### config.mk
export PLATFORM = asap7
export DESIGN_NAME = fila_entrada_proc
export DESIGN_NICKNAME = d
export VERILOG_FILES = /design/src/rtl/fila_entrada_proc_pkg.sv /design/src/rtl/fila_entrada_proc_fifo_sincrona.sv /design/src/rtl/fila_entrada_proc.sv
export SDC_FILE = /design/constraint.sdc
export NUM_CORES = 1
export LEC_CHECK = 0
export ABC_AREA = 0
export BUFFER_PORTS_ARGS = -buffer_cell BUFx2_ASAP7_75t_R
export CORE_ASPECT_RATIO = 1.2
export CORE_UTILIZATION = 64
export CORNER = BC
export CTS_CLUSTER_DIAMETER = 15
export CTS_CLUSTER_SIZE = 14
export DETAILED_ROUTE_END_ITERATION = 8
export GPL_TIMING_DRIVEN = 1
export PLACE_DENSITY = 0.89
export SYNTH_ARGS = -nofsm -noshare
export SYNTH_HDL_FRONTEND = slang
export SYNTH_SLANG_ARGS = --single-unit
### constraint.sdc
# times in ps, capacitances in fF
create_clock -name clk -period 370 [get_ports clk]
set_input_delay 37 -clock clk [delete_from_list [all_inputs] [get_ports clk]]
set_output_delay 37 -clock clk [all_outputs]
set_load 2 [all_outputs]
### src/rtl/fila_entrada_proc_pkg.sv
// Shared definitions for the local-node input buffer stage (fila_entrada_proc).
// Holds the default flit width, the processed-flag bit index, the pacing FSM
// encoding and a ceil-log2 helper for sizing pointers and counters.
package fila_entrada_proc_pkg;

  localparam int unsigned FLIT_W_DEF    = 14;
  localparam int unsigned PROC_FLAG_BIT = FLIT_W_DEF - 1;

  typedef enum logic {
    ST_IDLE = 1'b0,
    ST_GAP  = 1'b1
  } estado_t;

  // Ceiling log2; returns 0 for v <= 1.
  function automatic int unsigned clog2(input int unsigned v);
    int unsigned r;
    r = 0;
    for (int unsigned i = 0; i < 32; i++) begin
      if ((32'd1 << i) < v) r = i + 1;
    end
    return r;
  endfunction

endpackage

### src/rtl/fila_entrada_proc_fifo_sincrona.sv
// Synchronous FIFO: DEPTH x W register array, wrapping pointers, occupancy count.
// Ports: clk, rst (sync, active-high), push/wdata (write, caller guarantees not full),
// pop (read, caller guarantees not empty), rdata_c (current head, combinational),
// full_c/empty_c (combinational compares on the registered count).
module fila_entrada_proc_fifo_sincrona
  import fila_entrada_proc_pkg::*;
#(
  parameter int unsigned W     = FLIT_W_DEF,
  parameter int unsigned DEPTH = 4
) (
  input  logic         clk,
  input  logic         rst,
  input  logic         push,
  input  logic [W-1:0] wdata,
  input  logic         pop,
  output logic [W-1:0] rdata_c,
  output logic         full_c,
  output logic         empty_c
);

  localparam int unsigned PTR_W = clog2(DEPTH);
  localparam int unsigned CNT_W = PTR_W + 1;

  logic [W-1:0]     mem [DEPTH];
  logic [PTR_W-1:0] wr_ptr;
  logic [PTR_W-1:0] rd_ptr;
  logic [CNT_W-1:0] count;

  // Storage is not reset; only pointers and count define validity.
  always_ff @(posedge clk) begin
    if (push) mem[wr_ptr] <= wdata;
  end

  // Pointers wrap naturally at the power-of-2 depth.
  always_ff @(posedge clk) begin
    if (rst) begin
      wr_ptr <= '0;
      rd_ptr <= '0;
      count  <= '0;
    end else begin
      if (push) wr_ptr <= wr_ptr + PTR_W'(1);
      if (pop)  rd_ptr <= rd_ptr + PTR_W'(1);
      case ({push, pop})
        2'b10:   count <= count + CNT_W'(1);
        2'b01:   count <= count - CNT_W'(1);
        default: count <= count;
      endcase
    end
  end

  assign rdata_c = mem[rd_ptr];
  assign full_c  = (count == CNT_W'(DEPTH));
  assign empty_c = (count == '0);

endmodule

### src/rtl/fila_entrada_proc.sv
// Input-side buffer in front of the local flit processor. Buffers flits from the
// router local port and releases them as single-cycle wr_en_out/data_out pulses
// spaced by GAP idle cycles, returning one credit per released flit.
// Ports: clk, rst (sync, active-high), wr_en_in/data_in (upstream flit),
// full (FIFO at DEPTH), overflow (sticky: write while full), credit_out,
// wr_en_out/data_out (registered strobe and flit to the processor).
// Build option FILA_FILTRO_PROCESSADO_EN: flits with the processed flag set are
// dropped on arrival and credited at once; credit_out becomes {filter, release}.
module fila_entrada_proc
  import fila_entrada_proc_pkg::*;
#(
  parameter int unsigned FLIT_W = FLIT_W_DEF,
  parameter int unsigned DEPTH  = 4,
  parameter int unsigned GAP    = 1
) (
  input  logic              clk,
  input  logic              rst,
  input  logic              wr_en_in,
  input  logic [FLIT_W-1:0] data_in,
  output logic              full,
  output logic              overflow,
`ifdef FILA_FILTRO_PROCESSADO_EN
  output logic [1:0]        credit_out,
`else
  output logic              credit_out,
`endif
  output logic              wr_en_out,
  output logic [FLIT_W-1:0] data_out
);

  localparam int unsigned GAP_W = (GAP > 1) ? clog2(GAP) : 1;
  localparam logic [GAP_W-1:0] GAP_LOAD = GAP_W'((GAP > 0) ? GAP - 1 : 0);

  estado_t           state;
  logic [GAP_W-1:0]  gap_cnt;
  logic              push;
  logic              pop;
  logic              fifo_empty;
  logic [FLIT_W-1:0] head;

`ifdef FILA_FILTRO_PROCESSADO_EN
  localparam int unsigned FLAG_BIT = FLIT_W - FLIT_W_DEF + PROC_FLAG_BIT;
  logic filt;
  // Processed flits never occupy a slot, so they are neither stored nor overflow.
  assign filt = wr_en_in && data_in[FLAG_BIT];
  assign push = wr_en_in && !filt && !full;
`else
  assign push = wr_en_in && !full;
`endif

  // Release only from IDLE; pop reads the pre-edge head.
  assign pop = (state == ST_IDLE) && !fifo_empty;

  fila_entrada_proc_fifo_sincrona #(
    .W     (FLIT_W),
    .DEPTH (DEPTH)
  ) u_fifo (
    .clk     (clk),
    .rst     (rst),
    .push    (push),
    .wdata   (data_in),
    .pop     (pop),
    .rdata_c (head),
    .full_c  (full),
    .empty_c (fifo_empty)
  );

  // Pacing FSM, release/credit strobes and sticky overflow.
  always_ff @(posedge clk) begin
    if (rst) begin
      state      <= ST_IDLE;
      gap_cnt    <= '0;
      wr_en_out  <= 1'b0;
      data_out   <= '0;
      credit_out <= '0;
      overflow   <= 1'b0;
    end else begin
      wr_en_out <= pop;
`ifdef FILA_FILTRO_PROCESSADO_EN
      credit_out <= {filt, pop};
      if (wr_en_in && !filt && full) overflow <= 1'b1;
`else
      credit_out <= pop;
      if (wr_en_in && full) overflow <= 1'b1;
`endif
      case (state)
        ST_IDLE: begin
          if (pop) begin
            data_out <= head;
            if (GAP != 0) begin
              state   <= ST_GAP;
              gap_cnt <= GAP_LOAD;
            end
          end
        end
        ST_GAP: begin
          if (gap_cnt == '0) state <= ST_IDLE;
          else gap_cnt <= gap_cnt - GAP_W'(1);
        end
      endcase
    end
  end

endmodule
==> impl_metrics.csv, run 1 <==
group,metric,value,unit
run_status,status,"finished, final reports clean",
timing,final.setup.worst_slack,144,ps
worst_setup_path,crit_buf_inv,0,
worst_setup_path,rr_endpoint,"u_fifo.mem[3][5]$_DFFE_PP_",
clocking,cts_made_buffers,9,
floorplan,initial_utilization,65.2,%
timing,fin_setup_tns,0,ps
placement,preCtsSetupSlack,147,ps
power_and_ir_drop,leakagePower,34.3,nW
worst_setup_path,crit_top_cell,"NOR2x1",
hold_path,min-delay-start,"data_in[7]",
worst_setup_path,path_class,"flip-flop to flip-flop",
worst_setup_path,cp.required,411,ps
timing,fmax,4430,MHz
timing,rsz0062_at_grt,"false",
grt,grt_max_degree,31,
clocking,cts_tree,"done",
clocking,cts.clk_slew.worst_paths,30,ps
floorplan,die-area,126,um2
hold_path,min_path_cells,2,
timing,hold_viol_final,0,
synth,syn_inst,430,
layout,fill_cells,454,
timing,worst_pin_slew,127,ps
grt,grt_pass1_vias,3243,
timing,fin_crit_sh,61.0,%
hold_path,hp-class,"primary input to flip-flop",
layout,drive_gt1_share,33.1,%
placement,io_buffers,34,
hold_path,hold_path_end,"u_fifo.mem[3][7]$_DFFE_PP_",
worst_setup_path,startpoint,"u_fifo.wr_ptr[1]$_SDFFE_PP0P_",
drt,drcViolationCount,0,
worst_setup_path,crit_arrival,266,ps
synth,synth_area_leaders,"DFFHQNx1 43%, OA211x2 7.1%, AND3x1 6.4%",
synth,synth_area,54.5,um2
timing,slew_headroom,60.2,%
clocking,ctsHoldBuffers,1,
layout,antenna_cells,0,
synth,synth_area_per_cell,0.127,um2
drt,first_pass_iters,4,
clocking,cts_resized,0,
worst_setup_path,end_kind,"flip-flop",
worst_setup_path,cp_max_fo,29,
clocking,cts_setup_buffers,0,
synth,yosysWarnings,1,
grt,track_usage,8.76,%
drt,dr_total_vias,3502,
synth,yosysTopAreaCellShare,42.8,%
layout,final_common_cell,"DFFHQNx1",
drt,viasPerCell,6.65,
worst_setup_path,path_delay_family,"flip-flops",
worst_setup_path,critical-path-max-stage-delay,91,ps
synth,ys_seq_area_share,42.8,%
placement,place.gp.congestion,0.570,
floorplan,fp-row-count,37,
worst_setup_path,cpMaxStageDelayCell,"DFFHQNx1",
timing,timing.hold.ws,2.79,ps
synth,synth_nets,447,
synth,post-synth-top-area-cell,"DFFHQNx1",
timing,finalSetupViolations,0,
placement,dp_hpwl,583,um
timing,slew_viol_final,0,
power_and_ir_drop,power_density,17000,nW/um2
layout,fin_nets,465,
clocking,clkLatencyLatePin,48,ps
clocking,htreeDepth,3,
clocking,cts.sinks,80,
drt,wl_per_cell,1.63,um
job,max_cap_viol_count,0,
clocking,cts_buffer_depth,2,
grt,overflow,0,
timing,finalWorstPathRequiredPeriod,226,ps
layout,final_cell_mix,"80 x DFFHQNx1, 59 x INVx1, 46 x BUFx2",
floorplan,fp.dieH,12.1,um
worst_setup_path,path_cells,"NOR2x1 > OA211x2 > NOR2x1 > AO21x1",
worst_setup_path,reg2reg_setup_slack,144,ps
worst_setup_path,r2r_cells,4,
layout,syn_to_final_growth,5.88,%
placement,post_dp_cell_area,55.7,um2
floorplan,pin_count,35,
synth,ys_ff_latch,80,
layout,fin_area,57.7,um2
floorplan,die_x,10.4,um
worst_setup_path,r2r_start,"u_fifo.wr_ptr[1]$_SDFFE_PP0P_",
timing,skew,4.13,ps
drt,final_antenna_net_count,0,
floorplan,core,83.6,um2
drt,finalWirelength,861,um
grt,grt_pass1_wl,1.44,mm
worst_setup_path,start_kind,"flip-flop",
power_and_ir_drop,ir_drop,0.00385,V
synth,synth_cell_types,24,
drt,drt-initial-drc-count,66,
clocking,cts_root_buffer,"BUFx2",
==> logic make-up (layout without fill, tap and decap cells) <==
group                  Yosys count  count (layout)  synth area share [%]
AND/OR/NAND/NOR                139             139                  22.9
AO/OA/AOI/OAI                  114             114                  21.5
buffers and inverters           94             117                  11.9
flip-flops                      80              80                  42.8
XOR/XNOR                         3               3                 0.883
==> routing by layer <==
metal  vias to the layer above  track usage [%]  routed length [um]
M1                        1439                -                   -
M2                        1858             18.6                 328
M3                         176             18.5                 433
M4                          29             1.66                  65
M5                           0             3.89                  33
M6                           0                0                   0
M7                           -                0                   0
==> metrics by stage <==
step                cells  total power, mW  utilization (%)
floorplan             430            0.744                -
detailed placement    508            0.766             66.6
global placement      508            0.761             66.6
finish                527            0.982             69.0
global route          527             1.01             69.0
CTS                   525            0.982             68.9
==> synthesized netlist by cell type <==
cell / n
INVx2: 3
BUFx2: 12
INVx1: 59
AO21x1: 34
BUFx12f: 3
OA21x2: 6
BUFx3: 6
NAND2x1: 36
DFFHQNx1: 80
NAND2x2: 3
OR3x1: 12
NOR3x1: 1
BUFx6f: 9
AND2x2: 11
AND3x1: 40
AO21x2: 34
AOI21x1: 7
OR2x2: 1
BUFx4f: 2
AND2x4: 1
OA211x2: 33
NOR2x1: 32
OR4x1: 2
XNOR2x2: 3
==> layout make-up <==
cell class / instances / area, um2 / share of cell area [%]
Clock buffer: 14 / 1.68 / 2.90
Clock inverter: 2 / 0.175 / 0.303
Inverter: 62 / 2.76 / 4.77
Multi-Input combinational cell: 256 / 24.7 / 42.8
Sequential cell: 80 / 23.3 / 40.4
Tap cell: 74 / 2.16 / 3.74
Timing Repair Buffer: 39 / 2.93 / 5.08
==> how the worst max path moves through the flow <==
stage | endpoint | depth (start not counted)
after global placement | u_fifo.mem[0][6]$_DFFE_PP_ | 4
after CTS | u_fifo.mem[1][3]$_DFFE_PP_ | 4
final | u_fifo.mem[3][5]$_DFFE_PP_ | 4
after detailed placement | u_fifo.mem[1][6]$_DFFE_PP_ | 4
after global routing | u_fifo.mem[1][0]$_DFFE_PP_ | 4
after floorplan | u_fifo.mem[1][0]$_DFFE_PP_ | 6
==> flip-flops by register name, summed over array words and instances, names as in the netlist <==
| register | count |
|---|---|
| data_out | 14 |
| wr_en_out | 1 |
| overflow | 1 |
| u_fifo.rd_ptr | 2 |
| state | 1 |
| u_fifo.count | 3 |
| u_fifo.wr_ptr | 2 |
| u_fifo.mem | 56 |
==> power by group <==
part	leakage (nW)	internal (mW)	switching [mW]	total, mW
combinational	20.3	0.146	0.108	0.254
clock	1.47	0.110	0.116	0.226
sequential	12.6	0.444	0.0581	0.502
total	34.3	0.700	0.282	0.982
No activity file was read; power rests on OpenSTA's default activity.
==> inputs of run 2 (changes only) <==
--- a/config.mk
+++ b/config.mk
@@ -5,16 +5,16 @@
 export SDC_FILE = /design/constraint.sdc
 export NUM_CORES = 1
 export LEC_CHECK = 0
-export ABC_AREA = 0
+export ABC_AREA = 1
 export BUFFER_PORTS_ARGS = -buffer_cell BUFx2_ASAP7_75t_R
 export CORE_ASPECT_RATIO = 1.2
-export CORE_UTILIZATION = 64
+export CORE_UTILIZATION = 54
 export CORNER = BC
 export CTS_CLUSTER_DIAMETER = 15
 export CTS_CLUSTER_SIZE = 14
 export DETAILED_ROUTE_END_ITERATION = 8
 export GPL_TIMING_DRIVEN = 1
-export PLACE_DENSITY = 0.89
+export PLACE_DENSITY = 0.81
 export SYNTH_ARGS = -nofsm -noshare
 export SYNTH_HDL_FRONTEND = slang
 export SYNTH_SLANG_ARGS = --single-unit
==> constraint.sdc (replaced) <==
# times in ps, capacitances in fF
create_clock -name clk -period 190 [get_ports clk]
set_input_delay 19 -clock clk [delete_from_list [all_inputs] [get_ports clk]]
set_output_delay 19 -clock clk [all_outputs]
set_load 2 [all_outputs]
==> run 2 against run 1 <==
  * Sequential share of layout area shrank 1.9 points
  * Clock skew shrank 0.097 ps
  * Count of clock-buffer cells in the layout shrank 1
  * Critical path depth grew 2
  * Critical endpoint is now u_fifo.mem[3][1]$_DFFE_PP_
  * Critical path type unchanged
  * Design area grew 5.0%
  * Combinational power grew to 5.2 times the previous value
  * Non-clock buffer count grew 45
  * Synthesized area shrank 4.3%
  * Total power grew to 2.9 times the previous value
==> impl_metrics.csv, run 2 <==
group,metric,value,unit
power_and_ir_drop,ir_drop,0.0131,V
synth,ys_ff_latch,80,
worst_setup_path,reg2reg_setup_slack,7,ps
clocking,cts_root_buffer,"BUFx2",
layout,antenna_cells,0,
synth,synth_area_per_cell,0.130,um2
worst_setup_path,crit_arrival,221,ps
drt,first_pass_iters,2,
worst_setup_path,rr_endpoint,"u_fifo.mem[3][1]$_DFFE_PP_",
synth,ys_top_cells_by_count,"80 x DFFHQNx1, 77 x OA21x2, 76 x NAND2x1",
timing,slew_viol_final,0,
clocking,clkLatencyLatePin,47,ps
layout,fin_nets,488,
timing,finalSetupViolations,0,
grt,overflow,0,
worst_setup_path,timing.critical_path.to,"u_fifo.mem[3][1]$_DFFE_PP_",
timing,skew,4.03,ps
clocking,cts_tree,"done",
timing,rsz0062_at_grt,"false",
grt,grt_max_degree,29,
power_and_ir_drop,leakagePower,36.3,nW
timing,fin_crit_sh,96.2,%
timing,hold_viol_final,0,
synth,synth.most_common_cell,"DFFHQNx1",
clocking,cts.clk_slew.worst_paths,27,ps
synth,synth_area,52.2,um2
worst_setup_path,startpoint,"u_fifo.count[1]$_SDFFE_PP0P_",
synth,synthFlopType,"DFFHQNx1",
layout,final_cell_mix,"80 x DFFHQNx1, 77 x OA21x2, 76 x NAND2x1, 76 x BUFx2, 49 x AO21x1",
layout,syn_to_final_growth,16.1,%
floorplan,fp-row-count,39,
run_status,status,"finished, final reports clean",
layout,regMostFlops,"u_fifo.mem",
synth,post-synth-top-area-cell,"DFFHQNx1",
synth,synth_area_leaders,"DFFHQNx1 45%, OA21x2 15%, NAND2x1 13%",
drt,drt-initial-drc-count,49,
timing,finalWorstPathRequiredPeriod,183,ps
worst_setup_path,r2r_cells,6,
synth,synth_nets,417,
grt,track_usage,7.84,%
hold_path,min-delay-start,"wr_en_in",
power_and_ir_drop,power,2.87,mW
placement,place.gp.congestion,0.538,
clocking,cts.sinks,80,
drt,final_antenna_net_count,0,
synth,ys_seq_area_share,44.7,%
floorplan,core,93.8,um2
clocking,cts_buffer_depth,2,
floorplan,fp.dieH,12.8,um
job,max_cap_viol_count,0,
layout,biggestRegsByFlops,"u_fifo.mem (56), data_out (14), u_fifo.count (3)",
worst_setup_path,cp.required,228,ps
floorplan,die-area,140,um2
drt,finalWirelength,859,um
drt,viasPerCell,6.22,
synth,synth_cell_types,18,
grt,grt_pass1_wl,1.43,mm
synth,async_flop_share,0,%
drt,drcViolationCount,0,
worst_setup_path,end_kind,"flip-flop",
synth,syn_inst,400,
clocking,cts_resized,0,
grt,grt_pass1_vias,3259,
power_and_ir_drop,power_density,47400,nW/um2
synth,yosysWarnings,1,
worst_setup_path,path_class,"flip-flop to flip-flop",
floorplan,initial_utilization,55.6,%
floorplan,pin_count,35,
timing,timing.hold.ws,9.53,ps
worst_setup_path,start_kind,"flip-flop",
worst_setup_path,r2r_start,"u_fifo.count[1]$_SDFFE_PP0P_",
floorplan,die_x,11.0,um
layout,drive_gt1_share,39.0,%
drt,dr_total_vias,3431,
timing,fmax,5470,MHz
placement,io_buffers,34,
placement,dp_hpwl,562,um
layout,largest_reg_flops,56,
clocking,cts_made_buffers,9,
timing,worst_pin_slew,92.9,ps
clocking,htreeDepth,3,
synth,yosysTopAreaCellShare,44.7,%
timing,slew_headroom,71.0,%
hold_path,hp-class,"primary input to flip-flop",
layout,final_common_cell,"DFFHQNx1",
drt,wl_per_cell,1.56,um
worst_setup_path,cp_max_fo,17,
-- run 2: worst min path at each step --
stage / cells past startpoint / end
after floorplan: 1 / u_fifo.mem[2][0]$_DFFE_PP_
after global placement: 2 / data_out[2]$_SDFFE_PP0P_
after detailed placement: 2 / data_out[1]$_SDFFE_PP0P_
after CTS: 4 / overflow$_SDFFE_PP0P_
after global routing: 4 / overflow$_SDFFE_PP0P_
final: 4 / overflow$_SDFFE_PP0P_
-- run 2: report_power, final --
part,leakage [nW],internal [mW],switching [mW],total (mW)
sequential,11.8,1.01,0.131,1.14
combinational,23.1,0.658,0.650,1.31
clock,1.40,0.213,0.211,0.424
total,36.3,1.88,0.992,2.87
-- run 2: cells by family after synthesis --
logic type	Yosys count	synth area share, %
buffers and inverters	62	7.52
XOR/XNOR	2	0.615
AO/OA/AOI/OAI	149	28.4
flip-flops	80	44.7
AND/OR/NAND/NOR	107	18.7
-- run 2: final cells by class --
cell class	instances	area, um2
flip-flops and latches	80	23.3
fillers	487	33.2
multi-input cells	258	24.9
clock buffers	13	1.63
clock inverters	1	0.0729
inverters	38	1.66
well taps	78	2.27
repair buffers	84	6.68
-- run 2: what timing repair did --
item / in CTS / in global routing
hold buffers: 32 / 0
setup buffers: 0 / 0
hold endpoints to repair: 64 / 0
-- run 2: metal layers --
metal  up-vias  wire, um  track usage [%]
M4          31        62             1.99
M5           0        29             3.27
M7           -         0                0
M3         137       424             15.6
M6           0         0                0
M2        1830       342             17.5
M1        1433         -                -
-- run 2: metrics by stage --
stage	instance area [um2]	setup TNS [ps]	instances	setup slack, ps	util, %
6_report	60.6	0	552	7.19	64.6
2_1_floorplan	52.2	-400	400	-8.64	-
3_3_place_gp	56.5	0	506	13.7	60.3
5_1_grt	60.6	0	552	2.68	64.6
4_1_cts	60.6	0	552	10.0	64.6
3_5_place_dp	56.5	0	506	10.2	60.3
-- run 2: worst max-delay path, cell delays in order, from the launching register on --
cell and delay, ps:
DFFHQNx1 51, NAND2x2 9, OAI21x1 25, NOR2x2 19, NAND2x1 14, BUFx3 28
OA21x2 22
==> inputs of run 3 (changes only) <==
--- a/config.mk
+++ b/config.mk
@@ -8,13 +8,13 @@
 export ABC_AREA = 1
 export BUFFER_PORTS_ARGS = -buffer_cell BUFx2_ASAP7_75t_R
 export CORE_ASPECT_RATIO = 1.2
-export CORE_UTILIZATION = 54
+export CORE_UTILIZATION = 64
 export CORNER = BC
 export CTS_CLUSTER_DIAMETER = 15
 export CTS_CLUSTER_SIZE = 14
 export DETAILED_ROUTE_END_ITERATION = 8
 export GPL_TIMING_DRIVEN = 1
-export PLACE_DENSITY = 0.81
+export PLACE_DENSITY = 0.89
 export SYNTH_ARGS = -nofsm -noshare
 export SYNTH_HDL_FRONTEND = slang
 export SYNTH_SLANG_ARGS = --single-unit
==> constraint.sdc (replaced) <==
# times in ps, capacitances in fF
create_clock -name clk -period 220 [get_ports clk]
set_input_delay 22 -clock clk [delete_from_list [all_inputs] [get_ports clk]]
set_output_delay 22 -clock clk [all_outputs]
set_load 2 [all_outputs]
==> run 3 against run 2 <==
  * Via count is 0.38% lower
  * Largest cell class unchanged
  * Highest routed layer unchanged
  * Sequential share of layout area is 0.37 points higher
  * Clock skew is 0.088 ps higher
  * Critical path depth is 1 higher
==> impl_metrics.csv, run 3 (synthesis gave the netlist of run 2 again) <==
group,metric,value,unit
worst_setup_path,start_kind,"flip-flop",
drt,finalWirelength,863,um
clocking,cts_made_buffers,9,
timing,slew_viol_final,0,
timing,fin_crit_sh,91.2,%
power_and_ir_drop,switching_power,0.867,mW
worst_setup_path,cp_max_fo,21,
worst_setup_path,cpMaxStageDelayCell,"DFFHQNx1",
floorplan,die_x,10.2,um
timing,slew_headroom,68.7,%
timing,skew,4.12,ps
drt,drcViolationCount,0,
clocking,cts.clk_slew.worst_paths,29,ps
worst_setup_path,critical-path-max-stage-delay,53,ps
placement,place.gp.congestion,0.525,
drt,wl_m2,336,um
timing,final.setup.worst_slack,19.3,ps
grt,grt_use_m3,19.0,%
floorplan,initial_utilization,65.4,%
worst_setup_path,path_class,"flip-flop to flip-flop",
grt,grt_pass1_vias,3240,
layout,drive_gt1_share,38.8,%
power_and_ir_drop,ir_drop,0.00932,V
timing,timing.hold.ws,11.1,ps
power_and_ir_drop,switching_share,35.1,%
floorplan,fp-row-count,36,
power_and_ir_drop,power_frac_seq,40.1,%
timing,finalWorstPathRequiredPeriod,201,ps
drt,wl_m4,80,um
power_and_ir_drop,power_density,41100,nW/um2
layout,fin_nets,484,
floorplan,core,79.8,um2
hold_path,hp-class,"primary input to flip-flop",
layout,multiInputGateArea,24.9,um2
worst_setup_path,crit_top_cell,"NAND2x1",
worst_setup_path,crit_arrival,241,ps
timing,worst_pin_slew,100,ps
clocking,cts_tree,"done",
placement,io_buffers,34,
layout,final_common_cell,"DFFHQNx1",
grt,grt_use_m2,21.0,%
drt,wl_per_cell,1.59,um
clocking,cts.sinks,80,
clocking,cts_root_buffer,"BUFx2",
layout,fin_area,60.0,um2
power_and_ir_drop,combPwrFrac,44.8,%
grt,m4_usage,2.69,%
placement,preCtsSetupSlack,22.5,ps
clocking,cts_buffer_depth,2,
layout,syn_to_final_growth,15.0,%
layout,largest_reg_flops,56,
clocking,htreeDepth,3,
timing,hold_viol_final,0,
grt,grt_pass1_wl,1.44,mm
clocking,cts_setup_buffers,0,
layout,seq_area,23.3,um2
grt,grt.busiest_layer,"M2",
layout,regMostFlops,"u_fifo.mem",
placement,post_dp_cell_area,55.8,um2
clocking,clkLatencyLatePin,48,ps
worst_setup_path,crit_buf_inv,1,
worst_setup_path,path_delay_family,"simple AND/OR/NAND/NOR gates",
placement,dp.cells,495,
layout,fill_cells,398,
layout,final_cell_mix,"80 x DFFHQNx1, 77 x OA21x2, 76 x NAND2x1, 76 x BUFx2, 49 x AO21x1",
floorplan,pin_count,35,
drt,wl_m3,418,um
drt,dr_total_vias,3418,
power_and_ir_drop,power,2.47,mW
power_and_ir_drop,intPower,1.60,mW
layout,biggestRegsByFlops,"u_fifo.mem (56), data_out (14), u_fifo.count (3)",
floorplan,fp.dieH,11.9,um
drt,final_antenna_net_count,0,
job,max_cap_viol_count,0,
worst_setup_path,end_kind,"flip-flop",
grt,overflow,0,
worst_setup_path,path_cells,"NAND2x2 > OAI21x1 > NOR2x2 > NAND2x1 > BUFx3 > NAND2x1 > OA21x2",
layout,antenna_cells,0,
grt,track_usage,9.49,%
layout,final_cells,544,
timing,rsz0062_at_grt,"false",
timing,fin_setup_tns,0,ps
floorplan,die-area,122,um2
drt,first_pass_iters,3,
timing,finalSetupViolations,0,
drt,viasPerCell,6.28,
drt,drt-initial-drc-count,38,
grt,grt_max_degree,31,
placement,dp_hpwl,554,um
power_and_ir_drop,p_clk_share,15.0,%
power_and_ir_drop,leakagePower,35.7,nW
layout,fin_util,75.2,%
timing,fmax,4980,MHz
run_status,status,"finished, final reports clean",
worst_setup_path,cp.required,260,ps
-- run 3: final cells by class --
cell class | instances | area share, %
multi-input combinational | 258 | 41.6
sequential | 80 | 38.9
timing repair buffer | 80 | 10.3
tap | 72 | 3.50
inverter | 38 | 2.77
clock buffer | 13 | 2.60
clock inverter | 3 | 0.365
-- run 3: metal layers --
layer / share of wire, % / vias to the layer above
M7: 0 / -
M2: 39 / 1799
M4: 9.3 / 28
M1: - / 1427
M6: 0 / 0
M5: 3.2 / 0
M3: 48 / 164
-- run 3: worst reg2reg max path, stage delays in order (launching register included) --
cell	delay, ps
DFFHQNx1	53
NAND2x2	23
OAI21x1	22
NOR2x2	18
NAND2x1	11
BUFx3	29
NAND2x1	20
OA21x2	17
-- run 3: power groups by stage --
| stage | registers (mW) | clock network, mW | logic [mW] |
|---|---|---|---|
| after floorplan | 1.00 | 0 | 0.954 |
| after global placement | 1.01 | 0 | 1.08 |
| after CTS | 0.990 | 0.372 | 1.10 |
| final | 0.990 | 0.370 | 1.11 |
| after detailed placement | 1.01 | 0 | 1.09 |
| after global routing | 1.00 | 0.391 | 1.16 |
-- run 3: final timing paths --
| path | startpoint | end | slack [ps] | depth (start not counted) |
|---|---|---|---|---|
| worst max register to register | u_fifo.count[0]$_SDFFE_PP0P_ | u_fifo.mem[3][4]$_DFFE_PP_ | 19 | 7 |
| worst min register to register | u_fifo.mem[0][13]$_DFFE_PP_ | u_fifo.mem[0][13]$_DFFE_PP_ | 45 | 2 |
| worst min-delay path | data_in[11] | u_fifo.mem[3][11]$_DFFE_PP_ | 11 | 4 |
| worst max-delay path | u_fifo.count[0]$_SDFFE_PP0P_ | u_fifo.mem[3][4]$_DFFE_PP_ | 19 | 7 |
-- run 3: timing repair --
action,CTS,global route
hold buffers,21,12
resized for setup,0,0
hold endpoints to repair,64,46
